`src/rtl/mem_access_unit.sv`:
```
// mem_access_unit
//   Memory-stage data-memory controller for the RV32 pipeline. It turns a
//   load/store from EX/MEM into a word-aligned req/ack transaction with byte
//   strobes, and it stalls the pipeline while the request is outstanding.
//   Load data comes back right-aligned and zero-filled. Sign/zero extension
//   is left to writeback.
//
// Parameters
//   TIMEOUT  maximum number of BUSY cycles to wait for mem_ack (1..255)
//   CNT_W    width of the timeout counter
//
// Ports
//   clk, reset_n              clock (rising edge), async active-low reset
//   memRead, memWrite         load / store request from EX/MEM
//   aluSelect[5:0]            op code (LB..LHU loads, SB..SW stores)
//   address[31:0]             byte address from the ALU
//   storeData[31:0]           rs2 store operand (low bits)
//   mem_req, mem_we           memory request, write enable
//   mem_addr[31:0]            word address
//   mem_wdata[31:0]           lane-replicated store data
//   mem_wstrb[3:0]            byte-lane write enables (0 on reads)
//   mem_ack, mem_rdata[31:0]  completion pulse and read word
//   loadData[31:0], loadValid right-aligned load result and its valid pulse
//   stall                     freeze IF/ID/EX/MEM
//   misaligned, bus_error     one-cycle fault pulses
module mem_access_unit #(
  parameter int unsigned TIMEOUT = 16,
  parameter int unsigned CNT_W   = 8
) (
  input  logic        clk,
  input  logic        reset_n,
  input  logic        memRead,
  input  logic        memWrite,
  input  logic [5:0]  aluSelect,
  input  logic [31:0] address,
  input  logic [31:0] storeData,
  output logic        mem_req,
  output logic        mem_we,
  output logic [31:0] mem_addr,
  output logic [31:0] mem_wdata,
  output logic [3:0]  mem_wstrb,
  input  logic        mem_ack,
  input  logic [31:0] mem_rdata,
  output logic [31:0] loadData,
  output logic        loadValid,
  output logic        stall,
  output logic        misaligned,
  output logic        bus_error
);

  localparam logic [1:0] IDLE = 2'd0;
  localparam logic [1:0] BUSY = 2'd1;
  localparam logic [1:0] DONE = 2'd2;

  localparam logic [5:0] OP_LB  = 6'b001011;
  localparam logic [5:0] OP_LH  = 6'b001100;
  localparam logic [5:0] OP_LW  = 6'b001101;
  localparam logic [5:0] OP_LBU = 6'b001110;
  localparam logic [5:0] OP_LHU = 6'b001111;
  localparam logic [5:0] OP_SB  = 6'b010000;
  localparam logic [5:0] OP_SH  = 6'b010001;
  localparam logic [5:0] OP_SW  = 6'b010010;

  localparam logic [CNT_W-1:0] CNT_LAST = CNT_W'(TIMEOUT - 1);

  logic [1:0]       state;
  logic [CNT_W-1:0] cnt;
  logic [5:0]       op_q;
  logic [1:0]       off_q;

  logic        is_load_op, is_store_op, is_half, is_word;
  logic        misal, illegal, any_req, accept;
  logic [31:0] wdata_n;
  logic [3:0]  wstrb_n;
  logic [31:0] rd_shift, rd_aligned;

  // Request decode
  always_comb begin
    is_load_op  = (aluSelect == OP_LB) || (aluSelect == OP_LH) || (aluSelect == OP_LW) ||
                  (aluSelect == OP_LBU) || (aluSelect == OP_LHU);
    is_store_op = (aluSelect == OP_SB) || (aluSelect == OP_SH) || (aluSelect == OP_SW);
    is_half     = (aluSelect == OP_LH) || (aluSelect == OP_LHU) || (aluSelect == OP_SH);
    is_word     = (aluSelect == OP_LW) || (aluSelect == OP_SW);
    misal       = (is_half && address[0]) || (is_word && (address[1:0] != 2'b00));
    any_req     = memRead || memWrite;
    // Both directions at once, or an op code that belongs to the other direction
    illegal     = (memRead && memWrite) ||
                  (memRead && !memWrite && !is_load_op) ||
                  (memWrite && !memRead && !is_store_op);
    accept      = (state == IDLE) && any_req && !illegal && !misal;
    // Gated by reset so the pipeline is released as soon as reset asserts
    stall       = reset_n && (accept || (state == BUSY));
  end

  // Store lane replication and strobes
  always_comb begin
    wdata_n = '0;
    wstrb_n = '0;
    case (aluSelect)
      OP_SB: begin
        wdata_n = {4{storeData[7:0]}};
        wstrb_n = 4'b0001 << address[1:0];
      end
      OP_SH: begin
        wdata_n = {2{storeData[15:0]}};
        wstrb_n = 4'b0011 << address[1:0];
      end
      OP_SW: begin
        wdata_n = storeData;
        wstrb_n = 4'b1111;
      end
      default: begin
        wdata_n = '0;
        wstrb_n = '0;
      end
    endcase
  end

  // Load alignment
  always_comb begin
    rd_shift   = mem_rdata >> {off_q, 3'b000};
    rd_aligned = mem_rdata;
    case (op_q)
      OP_LB, OP_LBU: rd_aligned = {24'h000000, rd_shift[7:0]};
      OP_LH, OP_LHU: rd_aligned = {16'h0000, rd_shift[15:0]};
      default:       rd_aligned = mem_rdata;
    endcase
  end

  always_ff @(posedge clk or negedge reset_n) begin
    if (!reset_n) begin
      state      <= IDLE;
      cnt        <= '0;
      op_q       <= '0;
      off_q      <= '0;
      mem_req    <= 1'b0;
      mem_we     <= 1'b0;
      mem_addr   <= '0;
      mem_wdata  <= '0;
      mem_wstrb  <= '0;
      loadData   <= '0;
      loadValid  <= 1'b0;
      misaligned <= 1'b0;
      bus_error  <= 1'b0;
    end else begin
      loadValid  <= 1'b0;
      misaligned <= 1'b0;
      bus_error  <= 1'b0;
      case (state)
        IDLE: begin
          if (any_req) begin
            if (illegal) begin
              bus_error <= 1'b1;
            end else if (misal) begin
              misaligned <= 1'b1;
            end else begin
              state     <= BUSY;
              cnt       <= '0;
              op_q      <= aluSelect;
              off_q     <= address[1:0];
              mem_req   <= 1'b1;
              mem_we    <= memWrite;
              mem_addr  <= {address[31:2], 2'b00};
              mem_wdata <= wdata_n;
              mem_wstrb <= wstrb_n;
            end
          end
        end
        BUSY: begin
          if (mem_ack) begin
            mem_req <= 1'b0;
            cnt     <= '0;
            state   <= DONE;
            if (!mem_we) begin
              loadData  <= rd_aligned;
              loadValid <= 1'b1;
            end
          end else if (cnt == CNT_LAST) begin
            mem_req   <= 1'b0;
            cnt       <= '0;
            bus_error <= 1'b1;
            loadData  <= '0;
            state     <= IDLE;
          end else begin
            cnt <= cnt + 1'b1;
          end
        end
        DONE: begin
          state <= IDLE;
        end
        default: begin
          state <= IDLE;
        end
      endcase
    end
  end

endmodule

```
`config.mk`:
```
export PLATFORM = asap7
export DESIGN_NAME = mem_access_unit
export DESIGN_NICKNAME = d
export VERILOG_FILES = /design/src/rtl/mem_access_unit.sv
export SDC_FILE = /design/constraint.sdc
export NUM_CORES = 1
export LEC_CHECK = 0
export BUFFER_PORTS_ARGS = -buffer_cell BUFx2_ASAP7_75t_R
export CAP_MARGIN = 20
export CORE_UTILIZATION = 40
export CORNER = BC
export DETAILED_ROUTE_END_ITERATION = 6
export PLACE_DENSITY = 0.66
export SYNTH_ARGS = -nofsm -noshare
export SYNTH_HDL_FRONTEND = slang
export SYNTH_SLANG_ARGS = --single-unit
```
`constraint.sdc`:
```
# times in ps, capacitances in fF
create_clock -name clk -period 560 [get_ports clk]
set_clock_uncertainty 20 [all_clocks]
set_input_delay 56 -clock clk [delete_from_list [all_inputs] [get_ports clk]]
set_output_delay 56 -clock clk [all_outputs]
set_load 0.5 [all_outputs]
```
==> run_results.csv, run 1 <==
group,metric,value,unit
timing,worst_slack,169,ps
global_routing,grt.overflow.total,0,
logic_synthesis,ys_seq_area_share,43.1,%
logic_synthesis,syn-instance-count,790,
floorplanning,start_util,40.5,%
logic_synthesis,syn_area,107,µm²
floorplanning,die_w,18.3,µm
logic_synthesis,synth_area_per_cell,0.135,µm²
critical_path,cp-end-kind,"output pin",
final_layout,layout_commonest_cell,"BUFx2",
placed_design,dpl_worst_slack,141,ps
global_routing,grt_pass1_vias,8013,
logic_synthesis,synth.distinct_cells,35,
global_routing,grt_pass1_wl,4.10,mm
final_layout,final_cell_mix,"242 x BUFx2, 146 x INVx1, 121 x DFFASRHQNx1, 121 x TIEHIx1, 76 x AO21x1",
cts,htreeDepth,4,
cts,clk_pin_slew,12,ps
routing,routedWlPerCell,2.10,µm
timing,relSlewSlack,36.9,%
global_routing,grt_start_max_net_pins,77,
pwr,irDropWorstVdd,3.03,mV
pwr,power_density,9790,nW/µm²
placed_design,io_buffers,210,
routing,vias_per_cell,6.95,
timing,finalCritPeriodShare,69.8,%
cts,cts-buffers-inserted,17,
logic_synthesis,synth_ff_type,"DFFASRHQNx1",
timing,period_needed,391,ps
floorplanning,num_io_pins,213,
placed_design,gp_congestion,0.559,
cts,post-cts-setup-buffers,0,
timing,timing.fmax,2560,MHz
cts,clockBufferDepth,2,
logic_synthesis,synth_top_area_share,43.1,%
routing,drt-initial-drc-count,235,
critical_path,critPathKind,"in2out",
floorplanning,num_rows,60,
cts,clkSinkCount,121,
pwr,leakage,63.4,nW
global_routing,grt_usage,9.37,%
cts,cts_tree,"built",
cts,hold_buffers,23,
logic_synthesis,ys_ff_latch,121,
critical_path,worstPathMaxFanout,43,
routing,drt-total-wl,2.62,mm
floorplanning,die_height,18.3,µm
timing,rsz0062_at_grt,"no",
timing,worstMarginPinSlew,202,ps
timing,tns,0,ps
timing,setup_viol,0,
worst_hold_path,hold_path.class,"in2reg",
floorplanning,dieArea,336,µm²
critical_path,cp-startpoint,"aluSelect[1]",
final_layout,area_growth,25.9,%
final_layout,nets,1219,
placed_design,place_hpwl,1.86,mm
logic_synthesis,yosys_warnings,1,
routing,wl_m4,302,µm
logic_synthesis,async_flop_share,100,%
final_layout,finish.utilization,50.9,%
worst_hold_path,hold_start,"address[15]",
routing,maxUsedRoutingLayer,"M5",
routing,dr.pass1.iters,4,
critical_path,crit-reg2reg-launch,"off_q[1]",
cts,cts_resized,0,
timing,drv_slew,0,
routing,wl_m3,1.24,mm
worst_hold_path,hold_depth,3,
floorplanning,core_area,263,µm²
cts,cts_root_buf,"BUFx4",
status,outcome,"finished clean",
logic_synthesis,synth_area_leaders,"DFFASRHQNx1 43%, OR4x1 6.3%, AO21x1 6.2%",
logic_synthesis,synth_area_leader_cell,"DFFASRHQNx1",
critical_path,critPathRequiredTime,484,ps
routing,ant_nets,0,
cts,worstSkewPairLatency,64,ps
routing,route.vias.total,8651,
timing,hold_viol_final,0,
critical_path,crit_arrival,315,ps
critical_path,start_kind,"input port",
routing,drc_errors,0,
final_layout,diodes,0,
routing,wl_m2,962,µm
critical_path,reg2reg_depth,5,
flow_run,max_cap_violations,0,
final_layout,layout-drive-gt1-share,35.9,%
path summary, 6_finish.rpt:
kind                       slack, ps           end
setup / recovery                 169         stall
hold / removal                     3  mem_addr[15]
setup reg to reg                 255   loadData[4]
hold reg to reg                   19   loadData[6]
max in group asynchronous        385  mem_wdata[6]
min in group asynchronous          8    misaligned
routing by layer:
metal	up-vias	track usage (%)
M7	-	0
M6	0	0
M5	0	2.88
M4	129	3.96
M3	621	17.9
M2	4687	21.6
M1	3214	-
sequential cells by signal, summed over array words and instances (netlist names):
register and cells:
loadData 32, mem_wdata 32, mem_addr 30, cnt 8, op_q 6, mem_wstrb 4
off_q 2, state 2, bus_error 1, loadValid 1, mem_req 1, mem_we 1
misaligned 1
cells by family (layout without fill, tap and decap cells):
kind of cell	after synthesis	count (layout)	share of synthesized area (%)
buffers and inverters	215	429	11.3
flip-flops	121	121	43.1
AO/OA/AOI/OAI	254	254	28.0
other	2	123	0.0821
XOR/XNOR	1	1	0.151
AND/OR/NAND/NOR	197	197	17.5
where the power goes:
part / total [mW] / switching, mW / internal (mW)
clock network: 0.384 / 0.155 / 0.229
logic: 0.446 / 0.199 / 0.247
registers: 0.483 / 0.0597 / 0.424
stage by stage:
| stage | hold WS [ps] | area (µm²) | power [mW] | std cells |
|---|---|---|---|---|
| CTS | 0.0894 | 133 | 1.32 | 1234 |
| detailed placement | 18.9 | 126 | 0.932 | 1179 |
| finish | 3.13 | 134 | 1.31 | 1245 |
| global placement | 18.3 | 126 | 0.928 | 1178 |
| global route | 0.0861 | 134 | 1.36 | 1245 |
| floorplan | 17.1 | 112 | 0.775 | 911 |
worst max-delay path: stages:
cell	delay [ps]
BUFx2	38
INVx2	51
AO21x1	19
AND3x2	74
NOR3x2	28
OA21x2	24
BUFx2	14
synth_stat cells (all sizes together), types with 2 or more instances:
library cell and n:
OA31 20, AND5 4, OAI22 8, AO32 2, NOR2 10, AO221 11
BUF 68, NAND2 45, OR3 15, AND4 4, OA211 8, OAI21 17
INV 147, OR4 66, AND3 26, NOR3 2, AOI211 8, AO21 76
DFFASRHQN 121, OA21 65, AOI21 29, AND2 23, AO22 8
area by class of cell:
type                       count  area [µm²]
clock buffer                  21        4.30
clock inverter                11        1.20
fill                        1451         129
inverter                     147        6.44
multi-input combinational    452        48.7
sequential                   121        45.9
tap                          120        3.50
tie                          123        5.38
timing repair buffer         250        18.8
Power figures use the tool's default switching activity.
==> run 2: changes to the inputs <==
==> constraint.sdc (replaced) <==
# times in ps, capacitances in fF
create_clock -name clk -period 373 [get_ports clk]
set_clock_uncertainty 20 [all_clocks]
set_input_delay 37.3 -clock clk [delete_from_list [all_inputs] [get_ports clk]]
set_output_delay 37.3 -clock clk [all_outputs]
set_load 0.5 [all_outputs]
==> run 2 against run 1 <==
Against the previous run: non-clock buffer count up 135; combinational power is 59% higher; via count grew 6.7%; die area is the same; critical path type is now reg2reg; hold slack got worse by 0.16 ps; clock-buffer cell count rose by 3.
==> run_results.csv, run 2 (synthesis gave the netlist of run 1 again) <==
group,metric,value,unit
timing,worstMarginPinSlew,284,ps
status,outcome,"finished clean",
placed_design,place_hpwl,1.86,mm
critical_path,critPathKind,"reg2reg",
floorplanning,dieArea,336,µm²
pwr,finalPower,2.03,mW
global_routing,busiest_layer,"M2",
cts,post-cts-setup-buffers,0,
final_layout,layout-drive-gt1-share,42.7,%
floorplanning,die_w,18.3,µm
timing,period_needed,274,ps
final_layout,nFillCells,1384,
flow_run,max_cap_violations,0,
placed_design,io_buffers,210,
routing,drt-total-wl,2.76,mm
global_routing,grt_start_max_net_pins,122,
final_layout,largestRegisters,"loadData (32), mem_wdata (32), mem_addr (30)",
floorplanning,die_height,18.3,µm
final_layout,finalNonFillerCells,1379,
routing,ant_nets,0,
routing,vias_per_cell,6.69,
routing,route.vias.total,9232,
cts,cts_resized,0,
cts,cts_root_buf,"BUFx4",
critical_path,worstPathMaxFanout,24,
global_routing,grt_pass1_vias,8775,
cts,cts_tree,"built",
cts,htreeDepth,4,
floorplanning,num_rows,60,
critical_path,critPathRequiredTime,408,ps
floorplanning,num_io_pins,213,
timing,finalCritPeriodShare,73.3,%
final_layout,final_cell_mix,"369 x BUFx2, 146 x INVx1, 121 x DFFASRHQNx1, 121 x TIEHIx1, 76 x AO21x1",
worst_hold_path,hold_path.class,"in2reg",
cts,worstSkewPairLatency,61,ps
timing,hold_viol_final,0,
global_routing,use_m2,22.5,%
cts,clockBufferDepth,2,
placed_design,gp_congestion,0.561,
global_routing,grt.overflow.total,0,
final_layout,nets,1354,
floorplanning,start_util,40.5,%
critical_path,crit_path_cell_trace,"OR4x1 -> OR4x1 -> AO21x1 -> BUFx3 -> AO21x1",
pwr,irDropWorstVdd,4.80,mV
pwr,leakage,70.4,nW
critical_path,cp_slowest_stage_delay,58,ps
placed_design,dp_cells,1188,
routing,routedWlPerCell,2.00,µm
critical_path,crit_slowest_cell,"AO21x1",
routing,dr.pass1.iters,4,
critical_path,start_kind,"flip-flop",
global_routing,global_route.usage.m3,19.7,%
timing,timing.fmax,3660,MHz
critical_path,cp-end-kind,"flip-flop",
timing,rsz0062_at_grt,"no",
cts,clk_pin_slew,11,ps
timing,drv_slew,0,
final_layout,layout_commonest_cell,"BUFx2",
final_layout,area_growth,35.3,%
timing,setup_viol,0,
cts,clkSinkCount,121,
routing,drt-initial-drc-count,222,
global_routing,gr-usage-m4,3.49,%
final_layout,diodes,0,
global_routing,grt_pass1_wl,4.37,mm
timing,tns,0,ps
routing,drc_errors,0,
critical_path,crit_arrival,309,ps
global_routing,grt_usage,9.89,%
cts,cts-buffers-inserted,17,
timing,relSlewSlack,11.3,%
floorplanning,core_area,263,µm²
pwr,power_density,14100,nW/µm²
[run 2: changes by cell type in the layout (fill, tap and decap cells not counted), sizes merged]
cell,previous run,this run
CKINVDC,1,0
BUF,271,409
INV,157,154
[run 2: report_power, final]
group	internal (mW)	switching, mW	leakage (nW)	total (mW)
logic	0.393	0.317	51.3	0.710
clock network	0.383	0.217	5.19	0.601
registers	0.637	0.0784	13.9	0.716
total	1.41	0.613	70.4	2.03
[run 2: worst max-delay path: cells and delay by family, from the launching register on]
family,cells,cell delay [ps]
flip-flops,1,53
buffers and inverters,1,36
AO/OA/AOI/OAI,2,76
AND/OR/NAND/NOR,2,78
[run 2: cell type report]
| cell class | instances | area, µm² | area share [%] |
|---|---|---|---|
| clock buffer | 24 | 4.94 | 3.43 |
| clock inverter | 7 | 0.612 | 0.425 |
| inverter | 147 | 6.44 | 4.47 |
| multi-input combinational | 452 | 48.7 | 33.8 |
| sequential | 121 | 45.9 | 31.8 |
| tap | 120 | 3.50 | 2.43 |
| tie | 123 | 5.38 | 3.73 |
| timing repair buffer | 385 | 28.6 | 19.9 |
[run 2: routing by layer]
layer,up-vias,wire length (µm)
M7,-,0
M6,0,0
M5,0,102
M4,124,308
M3,662,1350
M2,4963,999
M1,3483,-
[run 2: repair_timing]
item,in CTS,in global routing
hold buffers,158,2
setup endpoints to repair,0,0
endpoints found under the hold margin,121,4
[run 2: per-stage QoR]
| step | hold slack, ps | setup WS [ps] | util [%] | area, µm² |
|---|---|---|---|---|
| global placement | 18.3 | 97.1 | 48.1 | 127 |
| detailed placement | 18.6 | 95.5 | 48.2 | 127 |
| global route | 0.497 | 93.2 | 54.7 | 144 |
| floorplan | 0.397 | 135 | - | 112 |
| CTS | 1.28 | 101 | 54.7 | 144 |
| finish | 2.97 | 99.4 | 54.7 | 144 |
[run 2: worst paths after layout]
check,startpoint,endpoint,slack [ps],depth (start not counted)
max,cnt[0],loadData[16],99,5
max in group asynchronous,reset_n,mem_wdata[7],236,5
min reg2reg,op_q[4],op_q[4],18,1
min in group asynchronous,reset_n,loadData[5],5,5
min,storeData[28],mem_wdata[28],3,6
max reg2reg,cnt[0],loadData[16],99,5
==> run 3: changes to the inputs <==
--- a/config.mk
+++ b/config.mk
@@ -5,12 +5,13 @@
 export SDC_FILE = /design/constraint.sdc
 export NUM_CORES = 1
 export LEC_CHECK = 0
+export ABC_AREA = 1
 export BUFFER_PORTS_ARGS = -buffer_cell BUFx2_ASAP7_75t_R
 export CAP_MARGIN = 20
 export CORE_UTILIZATION = 40
 export CORNER = BC
 export DETAILED_ROUTE_END_ITERATION = 6
-export PLACE_DENSITY = 0.66
+export PLACE_DENSITY = 0.68
 export SYNTH_ARGS = -nofsm -noshare
 export SYNTH_HDL_FRONTEND = slang
 export SYNTH_SLANG_ARGS = --single-unit
==> constraint.sdc (replaced) <==
# times in ps, capacitances in fF
create_clock -name clk -period 230 [get_ports clk]
set_clock_uncertainty 20 [all_clocks]
set_input_delay 23 -clock clk [delete_from_list [all_inputs] [get_ports clk]]
set_output_delay 23 -clock clk [all_outputs]
set_load 0.5 [all_outputs]
==> run 3 against run 2 <==
Against the previous run: the flow now finishes with violations (setup timing); hold slack lost 2.3 ps; via count grew 13%; clock power rose by 47%; total power rose by 63%.
==> run_results.csv, run 3 <==
group,metric,value,unit
global_routing,grt_pass1_vias,9052,
pwr,power_frac_comb,44.0,%
routing,dr.pass1.iters,4,
logic_synthesis,ys_ff_latch,121,
final_layout,layout-drive-gt1-share,50.5,%
floorplanning,die_w,18.3,µm
final_layout,largestRegisters,"loadData (32), mem_wdata (32), mem_addr (30)",
pwr,netSwitchingFraction,36.1,%
timing,tns,-5.97,ps
final_layout,diodes,0,
floorplanning,dieArea,334,µm²
cts,cts-buffers-inserted,17,
status,violations,"setup timing",
critical_path,timing.rr.end,"mem_wdata[23]",
routing,drt-initial-drc-count,148,
routing,vias_per_cell,6.03,
logic_synthesis,synth_common_cells,"183 x INVx1, 132 x NAND2x1, 121 x DFFASRHQNx1",
critical_path,worstPathMaxFanout,2,
critical_path,cp-endpoint,"stall",
logic_synthesis,synth_top_area_share,43.3,%
pwr,power.share.sequential,29.3,%
cts,worstSkewPairLatency,62,ps
timing,worst_slack,-3.89,ps
critical_path,cp-startpoint,"state[0]",
critical_path,crit-reg2reg-launch,"state[0]",
pwr,clkPwrFrac,26.7,%
timing,worstMarginPinSlew,103,ps
pwr,p_int,2.11,mW
cts,cts_tree,"built",
global_routing,grt_start_max_net_pins,42,
logic_synthesis,synth.most_common_cell,"INVx1",
cts,clk_pin_slew,13,ps
timing,setup_viol,6,
global_routing,grt.overflow.total,0,
routing,route.vias.total,10400,
logic_synthesis,synth_area_per_cell,0.134,µm²
cts,clkSinkCount,121,
critical_path,crit_slowest_cell,"DFFASRHQNx1",
critical_path,critPathTopFamily,"simple AND/OR/NAND/NOR gates",
final_layout,final_cell_mix,"638 x BUFx2, 181 x INVx1, 131 x NAND2x1",
timing,rsz0062_at_grt,"yes",
timing,hold_ws,0.665,ps
logic_synthesis,synth_area_leader_cell,"DFFASRHQNx1",
pwr,power_density,19200,nW/µm²
floorplanning,start_util,41.1,%
critical_path,path_depth,7,
logic_synthesis,synth_ff_type,"DFFASRHQNx1",
timing,timing.fmax,4280,MHz
final_layout,multi_input_area,48.5,µm²
logic_synthesis,syn-instance-count,789,
logic_synthesis,async_flop_share,100,%
pwr,irDropWorstVdd,8.54,mV
pwr,leakage,95.3,nW
pwr,finalPower,3.31,mW
critical_path,critPathRequiredTime,187,ps
placed_design,io_buffers,210,
routing,ant_nets,0,
logic_synthesis,yosys_warnings,1,
flow_run,max_cap_violations,0,
cts,cts_root_buf,"BUFx4",
cts,htreeDepth,4,
global_routing,grt_pass1_wl,4.46,mm
critical_path,crit_path_cell_trace,"AND2x2 -> INVx2 -> NOR3x2 -> AOI21x1 -> INVx2 -> AND2x2 -> BUFx3",
placed_design,dpl_worst_slack,-3.09,ps
timing,hold_viol_final,0,
critical_path,critPathKind,"reg2out",
final_layout,seq_area,45.9,µm²
cts,clockBufferDepth,2,
final_layout,nFillCells,1120,
critical_path,crit_arrival,191,ps
critical_path,r2r_slack,-1,ps
status,outcome,"complete, but fails checks",
routing,routedWlPerCell,1.87,µm
final_layout,nets,1708,
logic_synthesis,synth_area_leaders,"DFFASRHQNx1 43%, OAI21x1 11%, NAND2x1 11%",
logic_synthesis,synth.distinct_cells,32,
logic_synthesis,syn_area,106,µm²
floorplanning,core_area,258,µm²
pwr,power.switching,1.19,mW
timing,finalCritPeriodShare,102,%
logic_synthesis,ys_seq_area_share,43.3,%
worst_hold_path,hold_path.class,"in2reg",
final_layout,area_growth,62.3,%
placed_design,gp_congestion,0.555,
global_routing,grt_usage,10.2,%
critical_path,cp-end-kind,"output pin",
critical_path,start_kind,"flip-flop",
placed_design,place_hpwl,1.89,mm
routing,drt-total-wl,3.24,mm
critical_path,cp_slowest_stage_delay,42,ps
critical_path,worst-path-buf-inv,3,
final_layout,layout_commonest_cell,"BUFx2",
critical_path,reg2reg_depth,10,
floorplanning,die_height,18.3,µm
timing,drv_slew,0,
routing,drc_errors,0,
floorplanning,num_rows,59,
timing,period_needed,234,ps
timing,relSlewSlack,67.9,%
floorplanning,num_io_pins,213,
[run 3: worst min-delay path by stage]
stage	depth (start not counted)	slack, ps	startpoint	endpoint
final	7	0.7	address[25]	mem_addr[25]
after global placement	1	6	reset_n	mem_wdata[16]
after floorplan	0	-14	reset_n	bus_error
after global routing	7	-0.8	address[25]	mem_addr[25]
after detailed placement	1	6	reset_n	mem_wdata[16]
after CTS	3	-35	aluSelect[3]	mem_we
[run 3: routing by layer]
| layer | wire length, µm | up-vias | track usage [%] |
|---|---|---|---|
| M2 | 1040 | 5512 | 22.6 |
| M3 | 1630 | 861 | 20.1 |
| M1 | - | 3961 | - |
| M5 | 93 | 2 | 2.51 |
| M4 | 471 | 106 | 4.86 |
| M6 | 1 | 0 | 0 |
| M7 | 0 | - | 0 |
[run 3: layout make-up]
type                            count  area share (%)
Clock buffer                       19            2.14
Clock inverter                     13            1.12
Inverter                          186            4.77
Multi-Input combinational cell    440            28.2
Sequential cell                   121            26.7
Tap cell                          118            2.00
Tie cell                          123            3.13
Timing Repair Buffer              712            32.0
[run 3: worst reg2reg max path, stage delays in order, from the launching register on]
cell and delay, ps:
DFFASRHQNx1 42, AND2x2 21, INVx2 9, NOR3x2 10
BUFx3 21, NAND2x2 17, BUFx6f 20, BUFx6f 25
NAND2x1 11, OAI21x1 8, BUFx2 15
[run 3: through the flow]
stage / instance area, µm² / instances / utilization [%]
2_1_floorplan: 112 / 910 / -
6_report: 172 / 1732 / 66.7
3_5_place_dp: 132 / 1254 / 51.3
3_3_place_gp: 132 / 1254 / 51.3
5_1_grt: 172 / 1732 / 66.7
4_1_cts: 157 / 1550 / 61.0
[run 3: what timing repair did]
action	4_1_cts	5_1_grt
pin swaps	3	4
setup endpoints to repair	1	56
setup buffers	6	10
cloned	0	6
endpoints found under the hold margin	233	76
hold buffers	259	166
gates resized for setup	4	13
[run 3: cells by family after synthesis]
kind of cell | share of synthesized area, %
AND/OR/NAND/NOR | 20.2
XOR/XNOR | 1.21
flip-flops | 43.3
AO/OA/AOI/OAI | 23.7
other | 0.0825
buffers and inverters | 11.5
[run 3: power by group through the flow]
| stage | Sequential, mW | Clock (mW) | Combinational (mW) |
|---|---|---|---|
| 5_1_grt | 0.979 | 0.912 | 1.52 |
| 3_3_place_gp | 0.979 | 0 | 1.16 |
| 6_report | 0.970 | 0.882 | 1.45 |
| 4_1_cts | 0.966 | 0.888 | 1.32 |
| 3_5_place_dp | 0.981 | 0 | 1.17 |
| 2_1_floorplan | 0.974 | 0 | 0.801 |
